===== config.mk =====
export PLATFORM = ihp-sg13g2
export DESIGN_NAME = pwm_fade_controller_flat
export DESIGN_NICKNAME = d
export VERILOG_FILES = /design/src/rtl/pwm_fade_if.sv /design/src/rtl/pwm_fade_controller.sv /design/src/flat_wrapper.sv
export SDC_FILE = /design/constraint.sdc
export NUM_CORES = 1
export LEC_CHECK = 0
export BUFFER_PORTS_ARGS = -buffer_cell sg13g2_buf_1
export CORE_MARGIN = 18
export CORE_UTILIZATION = 60
export CTS_BUF_LIST = sg13g2_buf_8
export DETAILED_ROUTE_END_ITERATION = 10
export GPL_ROUTABILITY_DRIVEN = 0
export MAX_ROUTING_LAYER = Metal4
export PLACE_DENSITY = 0.82
export SLEW_MARGIN = 20
export SYNTH_ARGS = -nofsm -noshare
export SYNTH_HDL_FRONTEND = slang
export SYNTH_SLANG_ARGS = --single-unit

===== constraint.sdc =====
create_clock -name clk -period 2.2 [get_ports clk]
set_input_delay 0.44 -clock clk [delete_from_list [all_inputs] [get_ports clk]]
set_output_delay 0.44 -clock clk [all_outputs]
set_load 0.01 [all_outputs]

===== src/rtl/pwm_fade_if.sv =====
// Target handshake and level/status bundle between the decoder logic and the
// fade controller.
//
// Handshake: a target is transferred at the rising clock edge where both
// load (valid) and ready are 1. target_r/g/b are sampled only at that edge.
// The master may raise load at any time and is not required to hold it.
// A load seen while ready=0 is dropped, not queued. ready/busy/done and the
// level_* outputs are registered and have no combinational path from the inputs.
interface pwm_fade_if #(
  parameter int WIDTH = 8
);
  logic [WIDTH-1:0] target_r;
  logic [WIDTH-1:0] target_g;
  logic [WIDTH-1:0] target_b;
  logic             load;
  logic             ready;
  logic [WIDTH-1:0] level_r;
  logic [WIDTH-1:0] level_g;
  logic [WIDTH-1:0] level_b;
  logic             busy;
  logic             done;

  modport master (
    output target_r, target_g, target_b, load,
    input  ready, level_r, level_g, level_b, busy, done
  );

  modport slave (
    input  target_r, target_g, target_b, load,
    output ready, level_r, level_g, level_b, busy, done
  );
endinterface


===== src/rtl/pwm_fade_controller.sv =====
// RGB fade sequencer: accepts a colour target, then walks the three PWM level
// buses toward it one LSB per ramp step. Levels only change on the edge where
// the frame counter wraps, so every PWM period runs with a single level.
module pwm_fade_controller #(
  parameter int WIDTH    = 8,
  parameter int STEP_DIV = 4
) (
  input  logic       clk,
  input  logic       reset,
  pwm_fade_if.slave  bus,
  output logic       dbg_state_o   // 1 while ramping
);

  localparam int DIV_W = (STEP_DIV > 1) ? $clog2(STEP_DIV) : 1;
  localparam logic [DIV_W-1:0] DIV_LAST = DIV_W'(STEP_DIV - 1);

  typedef enum logic {
    IDLE = 1'b0,
    RAMP = 1'b1
  } state_t;

  state_t           state_q;
  logic             ready_q, busy_q, done_q;
  logic [WIDTH-1:0] frame_cnt_q;
  logic [DIV_W-1:0] div_q;
  logic [WIDTH-1:0] level_r_q, level_g_q, level_b_q;
  logic [WIDTH-1:0] tgt_r_q, tgt_g_q, tgt_b_q;
  logic [WIDTH-1:0] level_r_d, level_g_d, level_b_d;
  logic             frame_end, step, accept, tgt_match, all_eq_d;

  // One LSB toward the target, or hold when already there.
  function automatic logic [WIDTH-1:0] toward(input logic [WIDTH-1:0] lv,
                                              input logic [WIDTH-1:0] tg);
    if (lv < tg)      return lv + 1'b1;
    else if (lv > tg) return lv - 1'b1;
    else              return lv;
  endfunction

  assign frame_end = (frame_cnt_q == '1);
  assign step      = frame_end && (div_q == DIV_LAST);
  assign accept    = bus.load && ready_q;
  assign tgt_match = (bus.target_r == level_r_q) && (bus.target_g == level_g_q) &&
                     (bus.target_b == level_b_q);

  // Candidate levels for the next ramp step and whether that step finishes.
  always_comb begin
    level_r_d = toward(level_r_q, tgt_r_q);
    level_g_d = toward(level_g_q, tgt_g_q);
    level_b_d = toward(level_b_q, tgt_b_q);
    all_eq_d  = (level_r_d == tgt_r_q) && (level_g_d == tgt_g_q) && (level_b_d == tgt_b_q);
  end

  // Free-running frame counter (in phase with the pwm counters) and the
  // step divider, which restarts on every accepted target.
  always_ff @(posedge clk or posedge reset) begin
    if (reset) begin
      frame_cnt_q <= '0;
      div_q       <= '0;
    end else begin
      frame_cnt_q <= frame_cnt_q + 1'b1;
      if (accept)
        div_q <= '0;
      else if (frame_end)
        div_q <= (div_q == DIV_LAST) ? '0 : div_q + 1'b1;
    end
  end

  // Control FSM with registered ready/busy/done and the level registers.
  always_ff @(posedge clk or posedge reset) begin
    if (reset) begin
      state_q   <= IDLE;
      ready_q   <= 1'b1;
      busy_q    <= 1'b0;
      done_q    <= 1'b0;
      level_r_q <= '0;
      level_g_q <= '0;
      level_b_q <= '0;
      tgt_r_q   <= '0;
      tgt_g_q   <= '0;
      tgt_b_q   <= '0;
    end else begin
      done_q <= 1'b0;
      case (state_q)
        IDLE: begin
          if (accept) begin
            tgt_r_q <= bus.target_r;
            tgt_g_q <= bus.target_g;
            tgt_b_q <= bus.target_b;
            if (tgt_match) begin
              // Nothing to ramp: report completion straight away.
              done_q <= 1'b1;
            end else begin
              state_q <= RAMP;
              ready_q <= 1'b0;
              busy_q  <= 1'b1;
            end
          end
        end
        RAMP: begin
          if (step) begin
            level_r_q <= level_r_d;
            level_g_q <= level_g_d;
            level_b_q <= level_b_d;
            if (all_eq_d) begin
              state_q <= IDLE;
              ready_q <= 1'b1;
              busy_q  <= 1'b0;
              done_q  <= 1'b1;
            end
          end
        end
        default: state_q <= IDLE;
      endcase
    end
  end

  assign bus.ready   = ready_q;
  assign bus.busy    = busy_q;
  assign bus.done    = done_q;
  assign bus.level_r = level_r_q;
  assign bus.level_g = level_g_q;
  assign bus.level_b = level_b_q;
  assign dbg_state_o = (state_q == RAMP);

endmodule


===== src/flat_wrapper.sv =====
// flat-port wrapper written by rule: the top's interface ports become plain ports
module pwm_fade_controller_flat 
#(
  parameter int WIDTH    = 8,
  parameter int STEP_DIV = 4
)
  (clk, reset, dbg_state_o, bus_target_r, bus_target_g, bus_target_b, bus_load, bus_ready, bus_level_r, bus_level_g, bus_level_b, bus_busy, bus_done);
  pwm_fade_if #(.WIDTH(WIDTH)) bus_i ();
  input  logic clk;
  input  logic reset;
  output logic dbg_state_o;
  input wire logic [$bits(bus_i.target_r)-1:0] bus_target_r;
  input wire logic [$bits(bus_i.target_g)-1:0] bus_target_g;
  input wire logic [$bits(bus_i.target_b)-1:0] bus_target_b;
  input wire logic [$bits(bus_i.load)-1:0] bus_load;
  output wire logic [$bits(bus_i.ready)-1:0] bus_ready;
  output wire logic [$bits(bus_i.level_r)-1:0] bus_level_r;
  output wire logic [$bits(bus_i.level_g)-1:0] bus_level_g;
  output wire logic [$bits(bus_i.level_b)-1:0] bus_level_b;
  output wire logic [$bits(bus_i.busy)-1:0] bus_busy;
  output wire logic [$bits(bus_i.done)-1:0] bus_done;
  assign bus_i.target_r = bus_target_r;
  assign bus_i.target_g = bus_target_g;
  assign bus_i.target_b = bus_target_b;
  assign bus_i.load = bus_load;
  assign bus_ready = bus_i.ready;
  assign bus_level_r = bus_i.level_r;
  assign bus_level_g = bus_i.level_g;
  assign bus_level_b = bus_i.level_b;
  assign bus_busy = bus_i.busy;
  assign bus_done = bus_i.done;
  pwm_fade_controller #(.WIDTH(WIDTH), .STEP_DIV(STEP_DIV)) u_core (.clk(clk), .reset(reset), .bus(bus_i), .dbg_state_o(dbg_state_o));
endmodule

===== ihp-sg13g2_excerpts/config.mk =====
# From ihp-sg13g2/config.mk (excerpt)
# The design's config.mk overrides what is set with ?=.
export DONT_USE_CELLS += \
sg13g2_lgcp_1 \
sg13g2_sighold \
sg13g2_slgcp_1 \
sg13g2_dfrbp_2
export IO_PLACER_V ?= Metal2
export IO_PLACER_H ?= Metal3
export CORE_MARGIN ?= 17.5
export PLACE_DENSITY ?= 0.65
export MIN_ROUTING_LAYER    ?= Metal2
export MAX_ROUTING_LAYER    ?= Metal5

===== ihp-sg13g2_excerpts/tech.lef =====
# From ihp-sg13g2/lef/sg13g2_tech.lef (excerpt)
LAYER Metal2
  TYPE ROUTING ;
  DIRECTION VERTICAL ;
  PITCH 0.48 ;
  WIDTH 0.20 ;
END Metal2
LAYER Metal3
  TYPE ROUTING ;
  DIRECTION HORIZONTAL ;
  PITCH 0.42 ;
  WIDTH 0.20 ;
END Metal3
LAYER Metal4
  TYPE ROUTING ;
  DIRECTION VERTICAL ;
  PITCH 0.48 ;
  WIDTH 0.20 ;
END Metal4
LAYER Metal5
  TYPE ROUTING ;
  DIRECTION HORIZONTAL ;
  PITCH 0.42 ;
  WIDTH 0.20 ;
END Metal5
# From ihp-sg13g2/lef/sg13g2_stdcell.lef (excerpt)
SITE CoreSite
  CLASS CORE ;
  SIZE 0.48 BY 3.78 ;
END CoreSite

===== ihp-sg13g2_excerpts/setRC.tcl =====
# From ihp-sg13g2/setRC.tcl (excerpt)
# kohm/um and pF/um, for estimates until the routed wires are extracted.
set_layer_rc -layer Metal2 -resistance 2.53519E-03 -capacitance 1.69121E-04
set_layer_rc -layer Metal3 -resistance 1.54329E-03 -capacitance 1.82832E-04
set_layer_rc -layer Metal4 -resistance 6.31424E-04 -capacitance 1.66454E-04
set_layer_rc -layer Metal5 -resistance 6.84051E-04 -capacitance 8.57431E-05
set_wire_rc -signal -resistance 2.07259E-03 -capacitance 1.73072E-04
set_wire_rc -clock -resistance 2.48603E-03 -capacitance 1.44812E-04

===== ihp-sg13g2_excerpts/cells.lib =====
/* Parts of the Liberty data used for synthesis and timing (excerpt, values as in the source). It
   holds, for a selection of cell families, the type with the most instances after synthesis of run
   1. It also covers part of the worst setup path after layout of run 1. Delay tables are given for
   some arcs of that path. Further tables are examples, with their first few index points only.
   Other cells, attributes and tables are omitted. */
/* ihp-sg13g2/lib/sg13g2_stdcell_typ_1p20V_25C.lib */
library (sg13g2_stdcell_typ_1p20V_25C) {
  delay_model : table_lookup;
  capacitive_load_unit (1,pf);
  leakage_power_unit : "1pW";
  time_unit : "1ns";
  voltage_unit : "1V";
  nom_temperature : 25;
  nom_voltage : 1.2;
  operating_conditions (sg13g2_stdcell_typ_1p20V_25C) {
    process : 1;
    temperature : 25;
    voltage : 1.2;
  }
  power_lut_template (POWER_7x7ds1) {
    variable_1 : input_transition_time;
    variable_2 : total_output_net_capacitance;
  }
  lu_table_template (TIMING_DELAY_7x7ds1) {
    variable_1 : input_net_transition;
    variable_2 : total_output_net_capacitance;
  }
  power_lut_template (passive_POWER_7x1ds1) {
    variable_1 : input_transition_time;
  }
  cell (sg13g2_dfrbpq_1) {
    area : 48.9888;
    cell_leakage_power : 510.516;
    pin (Q) {
      direction : "output";
      function : "IQ";
      max_capacitance : 0.3;
    }
    pin (CLK) {
      direction : "input";
      capacitance : 0.00276968;
      internal_power () {
        rise_power (passive_POWER_7x1ds1) {
          index_1 ("0.0186, 0.0966, 0.174");
          values ( \
            "0.0110468, 0.0106605, 0.0106869" \
          );
        }
      }
    }
    pin (D) {
      direction : "input";
      capacitance : 0.00141962;
    }
    pin (RESET_B) {
      direction : "input";
      capacitance : 0.00508666;
    }
    ff (IQ,IQN) {
      clear : "RESET_B'";
      clocked_on : "CLK";
      next_state : "D";
    }
  }
  cell (sg13g2_mux2_1) {
    area : 18.144;
    cell_leakage_power : 246.339;
    pin (X) {
      direction : "output";
      function : "(!S*A0)+(S*A1)";
      max_capacitance : 0.3;
    }
    pin (A0) {
      direction : "input";
      capacitance : 0.00278055;
    }
    pin (A1) {
      direction : "input";
      capacitance : 0.00288461;
    }
    pin (S) {
      direction : "input";
      capacitance : 0.00505031;
    }
  }
  cell (sg13g2_nand2_1) {
    area : 7.2576;
    cell_leakage_power : 81.2456;
    pin (Y) {
      direction : "output";
      function : "!(A*B)";
      max_capacitance : 0.3;
    }
    pin (A) {
      direction : "input";
      capacitance : 0.00288593;
    }
    pin (B) {
      direction : "input";
      capacitance : 0.00297812;
    }
  }
  cell (sg13g2_nor2_1) {
    area : 7.2576;
    cell_leakage_power : 82.9235;
    pin (Y) {
      direction : "output";
      function : "!(A+B)";
      max_capacitance : 0.3;
    }
    pin (A) {
      direction : "input";
      capacitance : 0.00304068;
    }
    pin (B) {
      direction : "input";
      capacitance : 0.00291906;
    }
  }
  cell (sg13g2_nor4_1) {
    area : 10.8864;
    pin (Y) {
      direction : "output";
      function : "!(A+B+C+D)";
      max_capacitance : 0.3;
      timing () {
        related_pin : "C";
        timing_sense : negative_unate;
        timing_type : combinational;
        cell_rise (TIMING_DELAY_7x7ds1) {
          index_1 ("0.0186, 0.0966, 0.174, 0.3294, 0.6408, 1.263, 2.5074");
          index_2 ("0.001, 0.0234, 0.039, 0.0648, 0.108, 0.18, 0.3");
          values ( \
            "0.0976314, 0.364548, 0.54786, 0.850522, 1.35733, 2.20188, 3.60953", \
            "0.121566, 0.390387, 0.574334, 0.877756, 1.38513, 2.22972, 3.63807", \
            "0.138547, 0.414868, 0.598958, 0.902999, 1.41077, 2.25563, 3.66303", \
            "0.163263, 0.464243, 0.65016, 0.954189, 1.46602, 2.3075, 3.71508", \
            "0.196513, 0.553397, 0.750414, 1.06015, 1.56927, 2.41505, 3.82401", \
            "0.248166, 0.692321, 0.918785, 1.25439, 1.78005, 2.62844, 4.03674", \
            "0.331906, 0.897811, 1.17703, 1.5711, 2.1554, 3.04668, 4.46944" \
          );
        }
      }
    }
    pin (A) {
      direction : "input";
      capacitance : 0.00298675;
    }
    pin (B) {
      direction : "input";
      capacitance : 0.003003;
    }
    pin (C) {
      direction : "input";
      capacitance : 0.00297233;
    }
    pin (D) {
      direction : "input";
      capacitance : 0.00283259;
    }
  }
  cell (sg13g2_xnor2_1) {
    area : 14.5152;
    cell_leakage_power : 194.767;
    pin (Y) {
      direction : "output";
      function : "!(A^B)";
      max_capacitance : 0.3;
      internal_power () {
        related_pin : "B";
        rise_power (POWER_7x7ds1) {
          index_1 ("0.0186, 0.0966, 0.174");
          index_2 ("0.001, 0.0234");
          values ( \
            "0.00795466, 0.0079216", \
            "0.00761747, 0.00777512", \
            "0.00762305, 0.00778906" \
          );
        }
      }
    }
    pin (A) {
      direction : "input";
      capacitance : 0.00562179;
    }
    pin (B) {
      direction : "input";
      capacitance : 0.00508831;
    }
  }
  cell (sg13g2_xor2_1) {
    area : 14.5152;
    pin (X) {
      direction : "output";
      function : "(A^B)";
      max_capacitance : 0.3;
      timing () {
        related_pin : "B";
        timing_sense : non_unate;
        timing_type : combinational;
        cell_fall (TIMING_DELAY_7x7ds1) {
          index_1 ("0.0186, 0.0966, 0.174, 0.3294, 0.6408, 1.263, 2.5074");
          index_2 ("0.001, 0.0234, 0.039, 0.0648, 0.108, 0.18, 0.3");
          values ( \
            "0.0390439, 0.134151, 0.198205, 0.303748, 0.480365, 0.773857, 1.26301", \
            "0.0684126, 0.17613, 0.240803, 0.346388, 0.522808, 0.816893, 1.30572", \
            "0.0867431, 0.213214, 0.281447, 0.388427, 0.564772, 0.858433, 1.34786", \
            "0.112062, 0.271723, 0.351199, 0.467295, 0.648004, 0.941623, 1.43073", \
            "0.147339, 0.359064, 0.459297, 0.598626, 0.801712, 1.10883, 1.59943", \
            "0.194701, 0.483622, 0.61506, 0.7963, 1.04607, 1.40215, 1.92881", \
            "0.256981, 0.650146, 0.832873, 1.07507, 1.40595, 1.85558, 2.48411" \
          );
        }
      }
    }
    pin (A) {
      direction : "input";
      capacitance : 0.00574527;
    }
    pin (B) {
      direction : "input";
      capacitance : 0.00513561;
    }
  }
}

# --- Cells and area after synthesis of run 1, for the excerpt's cell types ---
synth_cell_usage:
  columns: ["cell_type", "count", "total_area_um2"]
  rows:
  - ["dfrbpq_1", 62, 3037.3]
  - ["xnor2_1", 46, 667.7]
  - ["xor2_1", 44, 638.7]
  - ["nand2_1", 39, 283.0]
  - ["nor2_1", 35, 254.0]
  - ["mux2_1", 30, 544.3]
  - ["nor4_1", 11, 119.8]
  - ["other types (27)", 264, 2694.2]
  - ["all cells", 531, 8239.0]

# --- Cell delays on the worst setup path of the routed design of run 1 ---
# Extracted parasitics: loads include the wires, and delays are computed at the effective capacitance, not at the whole load.
layout_launch:
  path_kind: "register -> register"
  launch_clock_arrival_ns: 0.2230
layout_arcs:
  columns: ["cell_type", "arc", "edges", "wire_delay_in_ns", "in_slew_ns", "fanout", "load_cap_pF", "cell_delay_ns", "t_out_ns"]
  rows:
  - ["dfrbpq_1", "CLK->Q", "rise->rise", 0.0000, 0.0300, 5, 0.0226, 0.2248, 0.4478]
  - ["xor2_1", "B->X", "rise->fall", 0.0003, 0.0986, 2, 0.0154, 0.1385, 0.5865]
  - ["nor4_2", "A->Y", "fall->rise", 0.0002, 0.1137, 3, 0.0128, 0.2117, 0.7984]
  - ["and2_1", "A->X", "rise->rise", 0.0002, 0.1712, 1, 0.0055, 0.1329, 0.9315]
  - ["a221oi_1", "A2->Y", "rise->fall", 0.0000, 0.0398, 2, 0.0082, 0.0969, 1.0285]
  - ["buf_2", "A->X", "fall->fall", 0.0001, 0.1049, 8, 0.0371, 0.1491, 1.1777]
  - ["nor4_1", "C->Y", "fall->rise", 0.0007, 0.0702, 1, 0.0066, 0.1808, 1.3592]
  - ["a21o_1", "B1->X", "rise->rise", 0.0001, 0.1690, 2, 0.0115, 0.1396, 1.4990]
  - ["xnor2_1", "B->Y", "rise->rise", 0.0001, 0.0604, 1, 0.0101, 0.1180, 1.6171]
  - ["nand4_1", "D->Y", "rise->fall", 0.0002, 0.1130, 2, 0.0147, 0.2242, 1.8414]
  - ["or3_2", "B->X", "fall->fall", 0.0002, 0.1928, 1, 0.0041, 0.2256, 2.0672]
  - ["a21o_1", "A2->X", "fall->fall", 0.0000, 0.0448, 1, 0.0036, 0.1186, 2.1858]
layout_path_end:
  arrival_time_ns: 2.1858
  required_time_ns: 2.3096
  slack_ns: 0.1238

==> impl_metrics.yaml, run 1 <==
synth:
  avgSynthCellArea_um2: 15.5
  seq_area_frac_synth: 0.369
  netlist_instances: 531
  ys_warn_count: 1
  syn_area_um2: 8240
  ys_types: 34
  ys_ff_latch: 62
  syn-num-nets: 558
route:
  postRouteWirelength_um: 16800
  drt_iter0_markers: 329
  drc_errors: 0
  wl_metal4_um: 1220
  vias: 4184
  wl_per_cell_um: 26.5
  metal3WireLength_um: 7300
  viasPerCell: 6.59
  drt-metal2-wl_um: 8330
  dr.pass1.iters: 4
  ant_nets: 0
floorplan:
  core_um2: 13200
  num_io_pins: 55
  fp.dieH_um: 153
  initial_core_util: 0.623
  taps: 0
  die_x_um: 153
  die-area_um2: 23500
  rows: 30
min_path:
  worstHoldPathCells: 1
  hold_class: "flop to flop"
  hold_path_end: "u_core.frame_cnt_q[3]"
  hp-start: "u_core.frame_cnt_q[3]"
pwr:
  swShare: 0.261
  p_seq_frac: 0.503
  pwr-share-comb: 0.269
  power.switching_mw: 1.03
  peakVddDrop_v: 0.00827
  power.internal_mw: 2.92
  power_leakage_nw: 309
  clock_power_share: 0.228
  power.density_nw_per_um2: 431
setup_path:
  critPathCaptureType: "flop"
  required_ns: 2.31
  crit_fanout: 8
  crit_type: "flop to flop"
  r2r_cells: 11
  r2r_slack_ns: 0.12
  rr_startpoint: "u_core.bus.level_g[4]"
  r2r-end: "u_core.dbg_state_o"
  startpoint_type: "flop"
  worstPathArrival_ns: 2.19
clocking:
  cts-buffers-inserted: 17
  cts.htree.levels: 4
  insertion_delay_ns: 0.22
  cts_root_buf: "buf_8"
  cts_sinks: 62
  path_clk_slew_ns: 0.03
  cts_max_path_buffers: 2
  cts_tree: "done"
sta:
  slew_headroom: 0.863
  drv_slew: 0
  post-route-period-util: 0.944
  fin_tns_setup_ns: 0
  hold_viol: 0
  fanout_violations: 1
  finalSetupViolCount: 0
  tightest_slew_ns: 0.343
  max_freq_mhz: 482
  final.min_clock_period_ns: 2.08
  skew_ns: 0.00526
outcome:
  status: "finished with violations"
  violations: "fanout limit"
cells_and_area:
  antenna_cells: 0
  layout-drive-gt1-share: 0.0646
  nFillCells: 624
  multi_input_area_um2: 4660
  syn2layout_area_growth_pct: 11.1
  seq_area_um2: 3040
  nets: 662
  instances_no_fill: 635
placement:
  post-place-cells: 598
  io_buffers: 54
  hpwlAfterDp_um: 13000
job:
  drv_cap: 0
grt:
  antenna_found_initial: 0
  grt_max_degree: 17
  grt_first_pass_wirelength_um: 26200
  grt_remaining_overflow: 0
  grt_pass1_vias: 4049
  grtUsageTotal: 0.137
==> area by class of cell <==
| type | count | share of cell area |
|---|---|---|
| Clock inverter | 2 | 0.00119 |
| Clock buffer | 17 | 0.0438 |
| Multi-Input combinational cell | 408 | 0.509 |
| Timing Repair Buffer | 125 | 0.101 |
| Inverter | 21 | 0.0125 |
| Sequential cell | 62 | 0.332 |
==> metal layers <==
metal,part of all wire,vias to the layer above,GRT usage
Metal5,0,-,-
Metal4,0.072,0,0.00490
Metal2,0.49,1906,0.255
Metal1,-,2054,-
Metal3,0.43,224,0.146
==> synthesized netlist by cell type (all sizes together) <==
master	number	area (um^2)
inv	21	114
nand4	15	163
nor2b	22	200
nand3	13	118
and4	3	43.5
or3	4	52.6
o21ai	29	263
nor3	15	143
nand3b	7	88.9
a221oi	7	102
or4	2	30.8
and2	14	127
a22oi	6	65.1
xor2	44	639
nor2	35	254
xnor2	46	668
buf	40	461
dfrbpq	62	3040
or2	3	27.2
a21oi	19	172
nor4	15	207
mux2	32	584
nand2b	24	218
and3	3	38.1
a21o	11	140
nand2	39	283
==> how the worst max path moves through the flow <==
| stage | startpoint | to | slack, ns |
|---|---|---|---|
| floorplan | u_core.bus.level_b[2] | u_core.dbg_state_o | 0.24 |
| global placement | u_core.tgt_g_q[6] | u_core.dbg_state_o | 0.18 |
| detailed placement | u_core.bus.level_b[3] | u_core.dbg_state_o | 0.11 |
| CTS | u_core.bus.level_r[4] | u_core.bus.done | 0.02 |
| global route | u_core.bus.level_b[3] | u_core.bus.done | -0.03 |
| finish | u_core.bus.level_g[4] | u_core.dbg_state_o | 0.12 |
==> state kept, by name (all words and copies together), names as in the netlist, 2 cells and up <==
register and count:
u_core.tgt_b_q 8, u_core.bus.level_r 8, u_core.bus.level_g 8, u_core.tgt_g_q 8
u_core.div_q 2, u_core.tgt_r_q 8, u_core.bus.level_b 8, u_core.frame_cnt_q 8
==> per-stage QoR <==
step	hold WS [ns]	utilization	area, um^2	power, mW	setup slack, ns
finish	0.275	0.692	9160	3.95	0.124
global route	0.285	0.692	9160	4.13	-0.0296
global placement	0.270	0.647	8560	2.94	0.176
floorplan	0.259	-	8240	2.72	0.243
detailed placement	0.272	0.647	8560	2.97	0.105
CTS	0.279	0.678	8970	3.88	0.0183
==> cells in the final DEF (no fill, tap or decap), types with 6 or more instances in the layout <==
| cell | instances |
|---|---|
| a21o_1 | 11 |
| a21oi_1 | 18 |
| a221oi_1 | 7 |
| a22oi_1 | 6 |
| and2_1 | 14 |
| buf_1 | 118 |
| buf_2 | 6 |
| buf_8 | 17 |
| dfrbpq_1 | 60 |
| inv_1 | 23 |
| mux2_1 | 30 |
| nand2_1 | 39 |
| nand2b_1 | 24 |
| nand3_1 | 13 |
| nand3b_1 | 7 |
| nand4_1 | 15 |
| nor2_1 | 34 |
| nor2b_1 | 21 |
| nor3_1 | 14 |
| nor4_1 | 9 |
| nor4_2 | 6 |
| o21ai_1 | 29 |
| xnor2_1 | 46 |
| xor2_1 | 44 |
==> power groups by stage <==
stage	registers, mW	clock network (mW)	logic (mW)
4_1_cts	1.99	0.911	0.987
2_1_floorplan	1.94	0	0.783
6_report	1.98	0.901	1.06
3_5_place_dp	2.00	0	0.974
5_1_grt	2.01	0.965	1.16
3_3_place_gp	1.98	0	0.953
==> cell families after synthesis <==
family                    after synthesis  share of synthesized area
and+or+nand+nor                       214                      0.242
xor gates and xnor gates               90                      0.159
AOI/OAI and AO/OA                      72                     0.0900
DFF                                    62                      0.369
buffers and inverters                  61                     0.0698
muxes                                  32                     0.0709
==> critical path: stages, from the launching register on <==
cell	delay, ns
dfrbpq_1	0.22
xor2_1	0.14
nor4_2	0.21
and2_1	0.13
a221oi_1	0.10
buf_2	0.15
nor4_1	0.18
a21o_1	0.14
xnor2_1	0.12
nand4_1	0.22
or3_2	0.23
a21o_1	0.12
==> timing repair <==
item / in CTS / in global routing
setup buffers: 0 / 18
hold buffers: 0 / 0
gates resized for setup: 0 / 12
setup endpoints to repair: 0 / 4
(Power assumes the default switching activity.)
==> inputs of run 2 (changes only) <==
==> constraint.sdc (replaced) <==
create_clock -name clk -period 2.2 [get_ports clk]
set_input_delay 0.66 -clock clk [delete_from_list [all_inputs] [get_ports clk]]
set_output_delay 0.66 -clock clk [all_outputs]
set_load 0.01 [all_outputs]
==> run 2 against run 1 <==
Core utilization increased by 0.51 points. Non-clock buffer count increased by 3. Sequential power about the same. Largest power group unchanged. The run still ends with fanout limit unresolved. Wire length increased by 1.2%. Die area unchanged. Global-route usage increased by 0.27 points.
==> impl_metrics.yaml, run 2 (synthesis gave the netlist of run 1 again) <==
route:
  wl_metal4_um: 1160
  viasPerCell: 6.60
  drt_iter0_markers: 400
  dr.pass1.iters: 5
  drc_errors: 0
  highest_layer: "Metal4"
  ant_nets: 0
  postRouteWirelength_um: 17000
  wl_per_cell_um: 26.7
  metal3WireLength_um: 7190
  drt-metal2-wl_um: 8700
  vias: 4209
floorplan:
  taps: 0
  rows: 30
  core_um2: 13200
  fp.dieH_um: 153
  die-area_um2: 23500
  die_x_um: 153
  num_io_pins: 55
  initial_core_util: 0.623
setup_path:
  crit_type: "flop to flop"
  r2r_cells: 12
  startpoint_type: "flop"
  required_ns: 2.31
  crit_fanout: 7
  critPathCaptureType: "flop"
  worstPathArrival_ns: 2.20
job:
  drv_cap: 0
sta:
  drv_slew: 0
  max_freq_mhz: 477
  final.min_clock_period_ns: 2.10
  fanout_violations: 1
  post-route-period-util: 0.952
  finalSetupViolCount: 0
  tightest_slew_ns: 0.261
  skew_ns: 0.00270
  rsz0062_at_grt: "yes"
  slew_headroom: 0.896
  hold_viol: 0
cells_and_area:
  syn2layout_area_growth_pct: 11.9
  fin_util: 0.697
  layout-drive-gt1-share: 0.0815
  layout_common_cells: "buf_1, dfrbpq_1, xnor2_1"
  nets: 665
  final_common_cell: "buf_1"
  antenna_cells: 0
grt:
  grtUsageTotal: 0.139
  grt_pass1_vias: 4129
  grt_first_pass_wirelength_um: 26900
  grt_remaining_overflow: 0
  antenna_found_initial: 0
  grt_max_degree: 17
clocking:
  path_clk_slew_ns: 0.03
  cts-buffers-inserted: 17
  cts_max_path_buffers: 2
  cts_sinks: 62
  insertion_delay_ns: 0.22
  cts.htree.levels: 4
  cts_root_buf: "buf_8"
  cts_tree: "done"
placement:
  hpwlAfterDp_um: 12900
  io_buffers: 54
pwr:
  peakVddDrop_v: 0.00743
  power.density_nw_per_um2: 428
  power_mw: 3.95
  power_leakage_nw: 311
min_path:
  hold_class: "flop to flop"
  worstHoldPathCells: 1
outcome:
  status: "finished with violations"
  violations: "fanout limit"
## run 2: changes by cell type in the layout (fill, tap and decap cells not counted), moves of 2 or more
cell	change
buf_1	-7
nor2_1	-2
nor2_2	+2
buf_2	+8
## run 2: worst max-delay path, stage by stage, from the launching register on
cell and delay, ns:
dfrbpq_1 0.26, xnor2_1 0.21, nand4_1 0.18, buf_2 0.13
o21ai_1 0.09, buf_2 0.11, nand2b_1 0.10, and3_1 0.14
mux2_1 0.11, mux2_1 0.12, nand4_1 0.18, nor4_2 0.23
a21o_1 0.12
## run 2: power by group
part | switching, mW | internal [mW]
sequential | 0.160 | 1.83
combinational | 0.548 | 0.518
clock | 0.330 | 0.563
## run 2: final timing paths
kind | start | endpoint | slack (ns)
hold / removal | u_core.frame_cnt_q[3] | u_core.frame_cnt_q[3] | 0.29
max in group asynchronous | reset | u_core.tgt_b_q[3] | 0.96
setup / recovery | u_core.bus.level_r[6] | u_core.bus.done | 0.10
hold reg to reg | u_core.frame_cnt_q[3] | u_core.frame_cnt_q[3] | 0.29
setup reg to reg | u_core.bus.level_r[6] | u_core.bus.done | 0.10
min in group asynchronous | reset | u_core.frame_cnt_q[3] | 0.78
## run 2: stage by stage
stage / setup TNS (ns) / cells / worst slack (ns) / instance area (um^2) / hold slack [ns]
4_1_cts: 0 / 620 / 0.0672 / 9020 / 0.288
3_5_place_dp: 0 / 601 / 0.0909 / 8610 / 0.278
3_3_place_gp: 0 / 601 / 0.180 / 8610 / 0.270
6_report: 0 / 638 / 0.105 / 9220 / 0.287
5_1_grt: -0.0293 / 638 / -0.0293 / 9220 / 0.303
2_1_floorplan: 0 / 531 / 0.243 / 8240 / 0.259
## run 2: metal layers
layer   global-route usage  vias up
Metal1                   -     2067
Metal5                   -        -
Metal2               0.260     1923
Metal3               0.148      219
Metal4             0.00667        0
## run 2: timing repair
action	CTS	global route
setup buffers	0	18
gates resized for setup	0	15
hold buffers	0	0
endpoints found under the setup margin	0	4
## run 2: layout make-up
type | count | area [um^2]
Clock buffer | 17 | 401
Clock inverter | 2 | 10.9
Fill cell | 599 | 4000
Inverter | 21 | 114
Multi-Input combinational cell | 408 | 4670
Sequential cell | 62 | 3040
Timing Repair Buffer | 128 | 985
==> inputs of run 3 (changes only) <==
--- a/config.mk
+++ b/config.mk
@@ -7,12 +7,11 @@
 export LEC_CHECK = 0
 export BUFFER_PORTS_ARGS = -buffer_cell sg13g2_buf_1
 export CORE_MARGIN = 18
-export CORE_UTILIZATION = 60
+export CORE_UTILIZATION = 41
 export CTS_BUF_LIST = sg13g2_buf_8
 export DETAILED_ROUTE_END_ITERATION = 10
 export GPL_ROUTABILITY_DRIVEN = 0
 export MAX_ROUTING_LAYER = Metal4
-export PLACE_DENSITY = 0.82
 export SLEW_MARGIN = 20
 export SYNTH_ARGS = -nofsm -noshare
 export SYNTH_HDL_FRONTEND = slang
==> run 3 against run 2 <==
The flow still finishes with violations (fanout limit). Total power is 1.0% lower. Critical path type unchanged. Via count is 6.1% lower. Die area is 35% higher. Flip-flop and latch count stayed put. Sequential share of layout area is 0.56 points higher. Register-to-register slack better by 0.04 ns.
==> impl_metrics.yaml, run 3 (synthesis gave the netlist of run 1 again) <==
outcome:
  status: "finished with violations"
  violations: "fanout limit"
floorplan:
  num_io_pins: 55
  taps: 0
  fp.dieH_um: 178
  initial_core_util: 0.417
  core_um2: 19700
  rows: 37
  die_x_um: 178
  die-area_um2: 31600
placement:
  io_buffers: 54
  dpl_cell_area_um2: 8550
  hpwlAfterDp_um: 13600
grt:
  antenna_found_initial: 0
  grtUsageTotal: 0.103
  grt_pass1_vias: 4092
  grt_first_pass_wirelength_um: 26800
  grt_max_degree: 17
  grt_remaining_overflow: 0
sta:
  tightest_slew_ns: 0.255
  post-route-period-util: 0.936
  fin_tns_setup_ns: 0
  finalSetupViolCount: 0
  hold_viol: 0
  drv_slew: 0
  max_freq_mhz: 486
  final.min_clock_period_ns: 2.06
  slew_headroom: 0.898
  fanout_violations: 1
  skew_ns: 0.00538
route:
  ant_nets: 0
  drt_iter0_markers: 173
  drc_errors: 0
  dr.pass1.iters: 4
  postRouteWirelength_um: 16900
  wl_per_cell_um: 27.0
  vias: 3952
  viasPerCell: 6.30
cells_and_area:
  multi_input_area_um2: 4640
  layout-drive-gt1-share: 0.0558
  final_common_cell: "buf_1"
  fin_area_um2: 9060
  layout_common_cells: "buf_1, dfrbpq_1, xnor2_1"
  antenna_cells: 0
  nFillCells: 1198
  nets: 654
  syn2layout_area_growth_pct: 10.0
  seq_area_um2: 3040
setup_path:
  crit_type: "flop to flop"
  critPathCapture: "u_core.bus.done"
  r2r-end: "u_core.bus.done"
  worst-path-buf-inv: 1
  worstPathArrival_ns: 2.17
  critical_path_depth: 11
  critPathCaptureType: "flop"
  crit_start: "u_core.bus.level_r[6]"
  critPathMaxStageDelay_ns: 0.25
  r2r_cells: 11
  startpoint_type: "flop"
  cp_top_family: "simple AND/OR/NAND/NOR gates"
  crit_fanout: 7
  rr_startpoint: "u_core.bus.level_r[6]"
  path_cells: "xnor2_1, nand4_1, o21ai_1, buf_1, nand2_1, o21ai_1, mux2_1, mux2_1, nand4_1, nor4_2, a21o_1"
  required_ns: 2.31
  critPathSlowestCell: "dfrbpq_1"
  r2r_slack_ns: 0.14
pwr:
  power_mw: 3.91
  peakVddDrop_v: 0.00651
  power_leakage_nw: 707
  power.density_nw_per_um2: 431
clocking:
  cts_max_path_buffers: 2
  cts-buffers-inserted: 17
  path_clk_slew_ns: 0.03
  cts_sinks: 62
  insertion_delay_ns: 0.23
  hold_buffers: 0
  cts_tree: "done"
  cts.htree.levels: 4
  cts_root_buf: "buf_8"
job:
  drv_cap: 0
min_path:
  hold_class: "flop to flop"
## run 3: cell type report
class / instances / area share
inverter: 21 / 0.0126
clock buffer: 17 / 0.0442
sequential: 62 / 0.335
multi-input combinational: 408 / 0.512
timing repair buffer: 117 / 0.0949
clock inverter: 2 / 0.00120
## run 3: through the flow
stage / std cells / setup slack (ns) / utilization / hold WS, ns
final: 627 / 0.141 / 0.459 / 0.280
after global routing: 627 / -0.0300 / 0.459 / 0.297
after CTS: 615 / 0.0851 / 0.454 / 0.285
after detailed placement: 596 / 0.0897 / 0.433 / 0.276
after global placement: 596 / 0.111 / 0.433 / 0.271
after floorplan: 531 / 0.243 / - / 0.259
## run 3: layer usage
layer / track usage / wire length, um
Metal5: - / 0
Metal4: 0 / 449
Metal3: 0.120 / 7620
Metal2: 0.185 / 8860
## run 3: timing repair
action                     4_1_cts  5_1_grt
setup endpoints to repair        0        4
gates resized for setup          0        4
setup buffers                    0       12
## run 3: where the power goes
part | internal, mW | switching, mW | total, mW
combinational | 0.504 | 0.506 | 1.01
clock | 0.563 | 0.331 | 0.895
sequential | 1.83 | 0.175 | 2.00
total | 2.89 | 1.01 | 3.91
## run 3: worst min path at each step
stage                     startpoint                    end  slack (ns)  cells past startpoint
3_5_place_dp   u_core.frame_cnt_q[7]  u_core.frame_cnt_q[7]        0.28                      1
2_1_floorplan  u_core.frame_cnt_q[3]  u_core.frame_cnt_q[3]        0.26                      1
4_1_cts        u_core.frame_cnt_q[6]  u_core.frame_cnt_q[6]        0.29                      1
3_3_place_gp   u_core.frame_cnt_q[7]  u_core.frame_cnt_q[7]        0.27                      1
5_1_grt        u_core.frame_cnt_q[7]  u_core.frame_cnt_q[7]        0.30                      1
6_report       u_core.frame_cnt_q[6]  u_core.frame_cnt_q[6]        0.28                      1
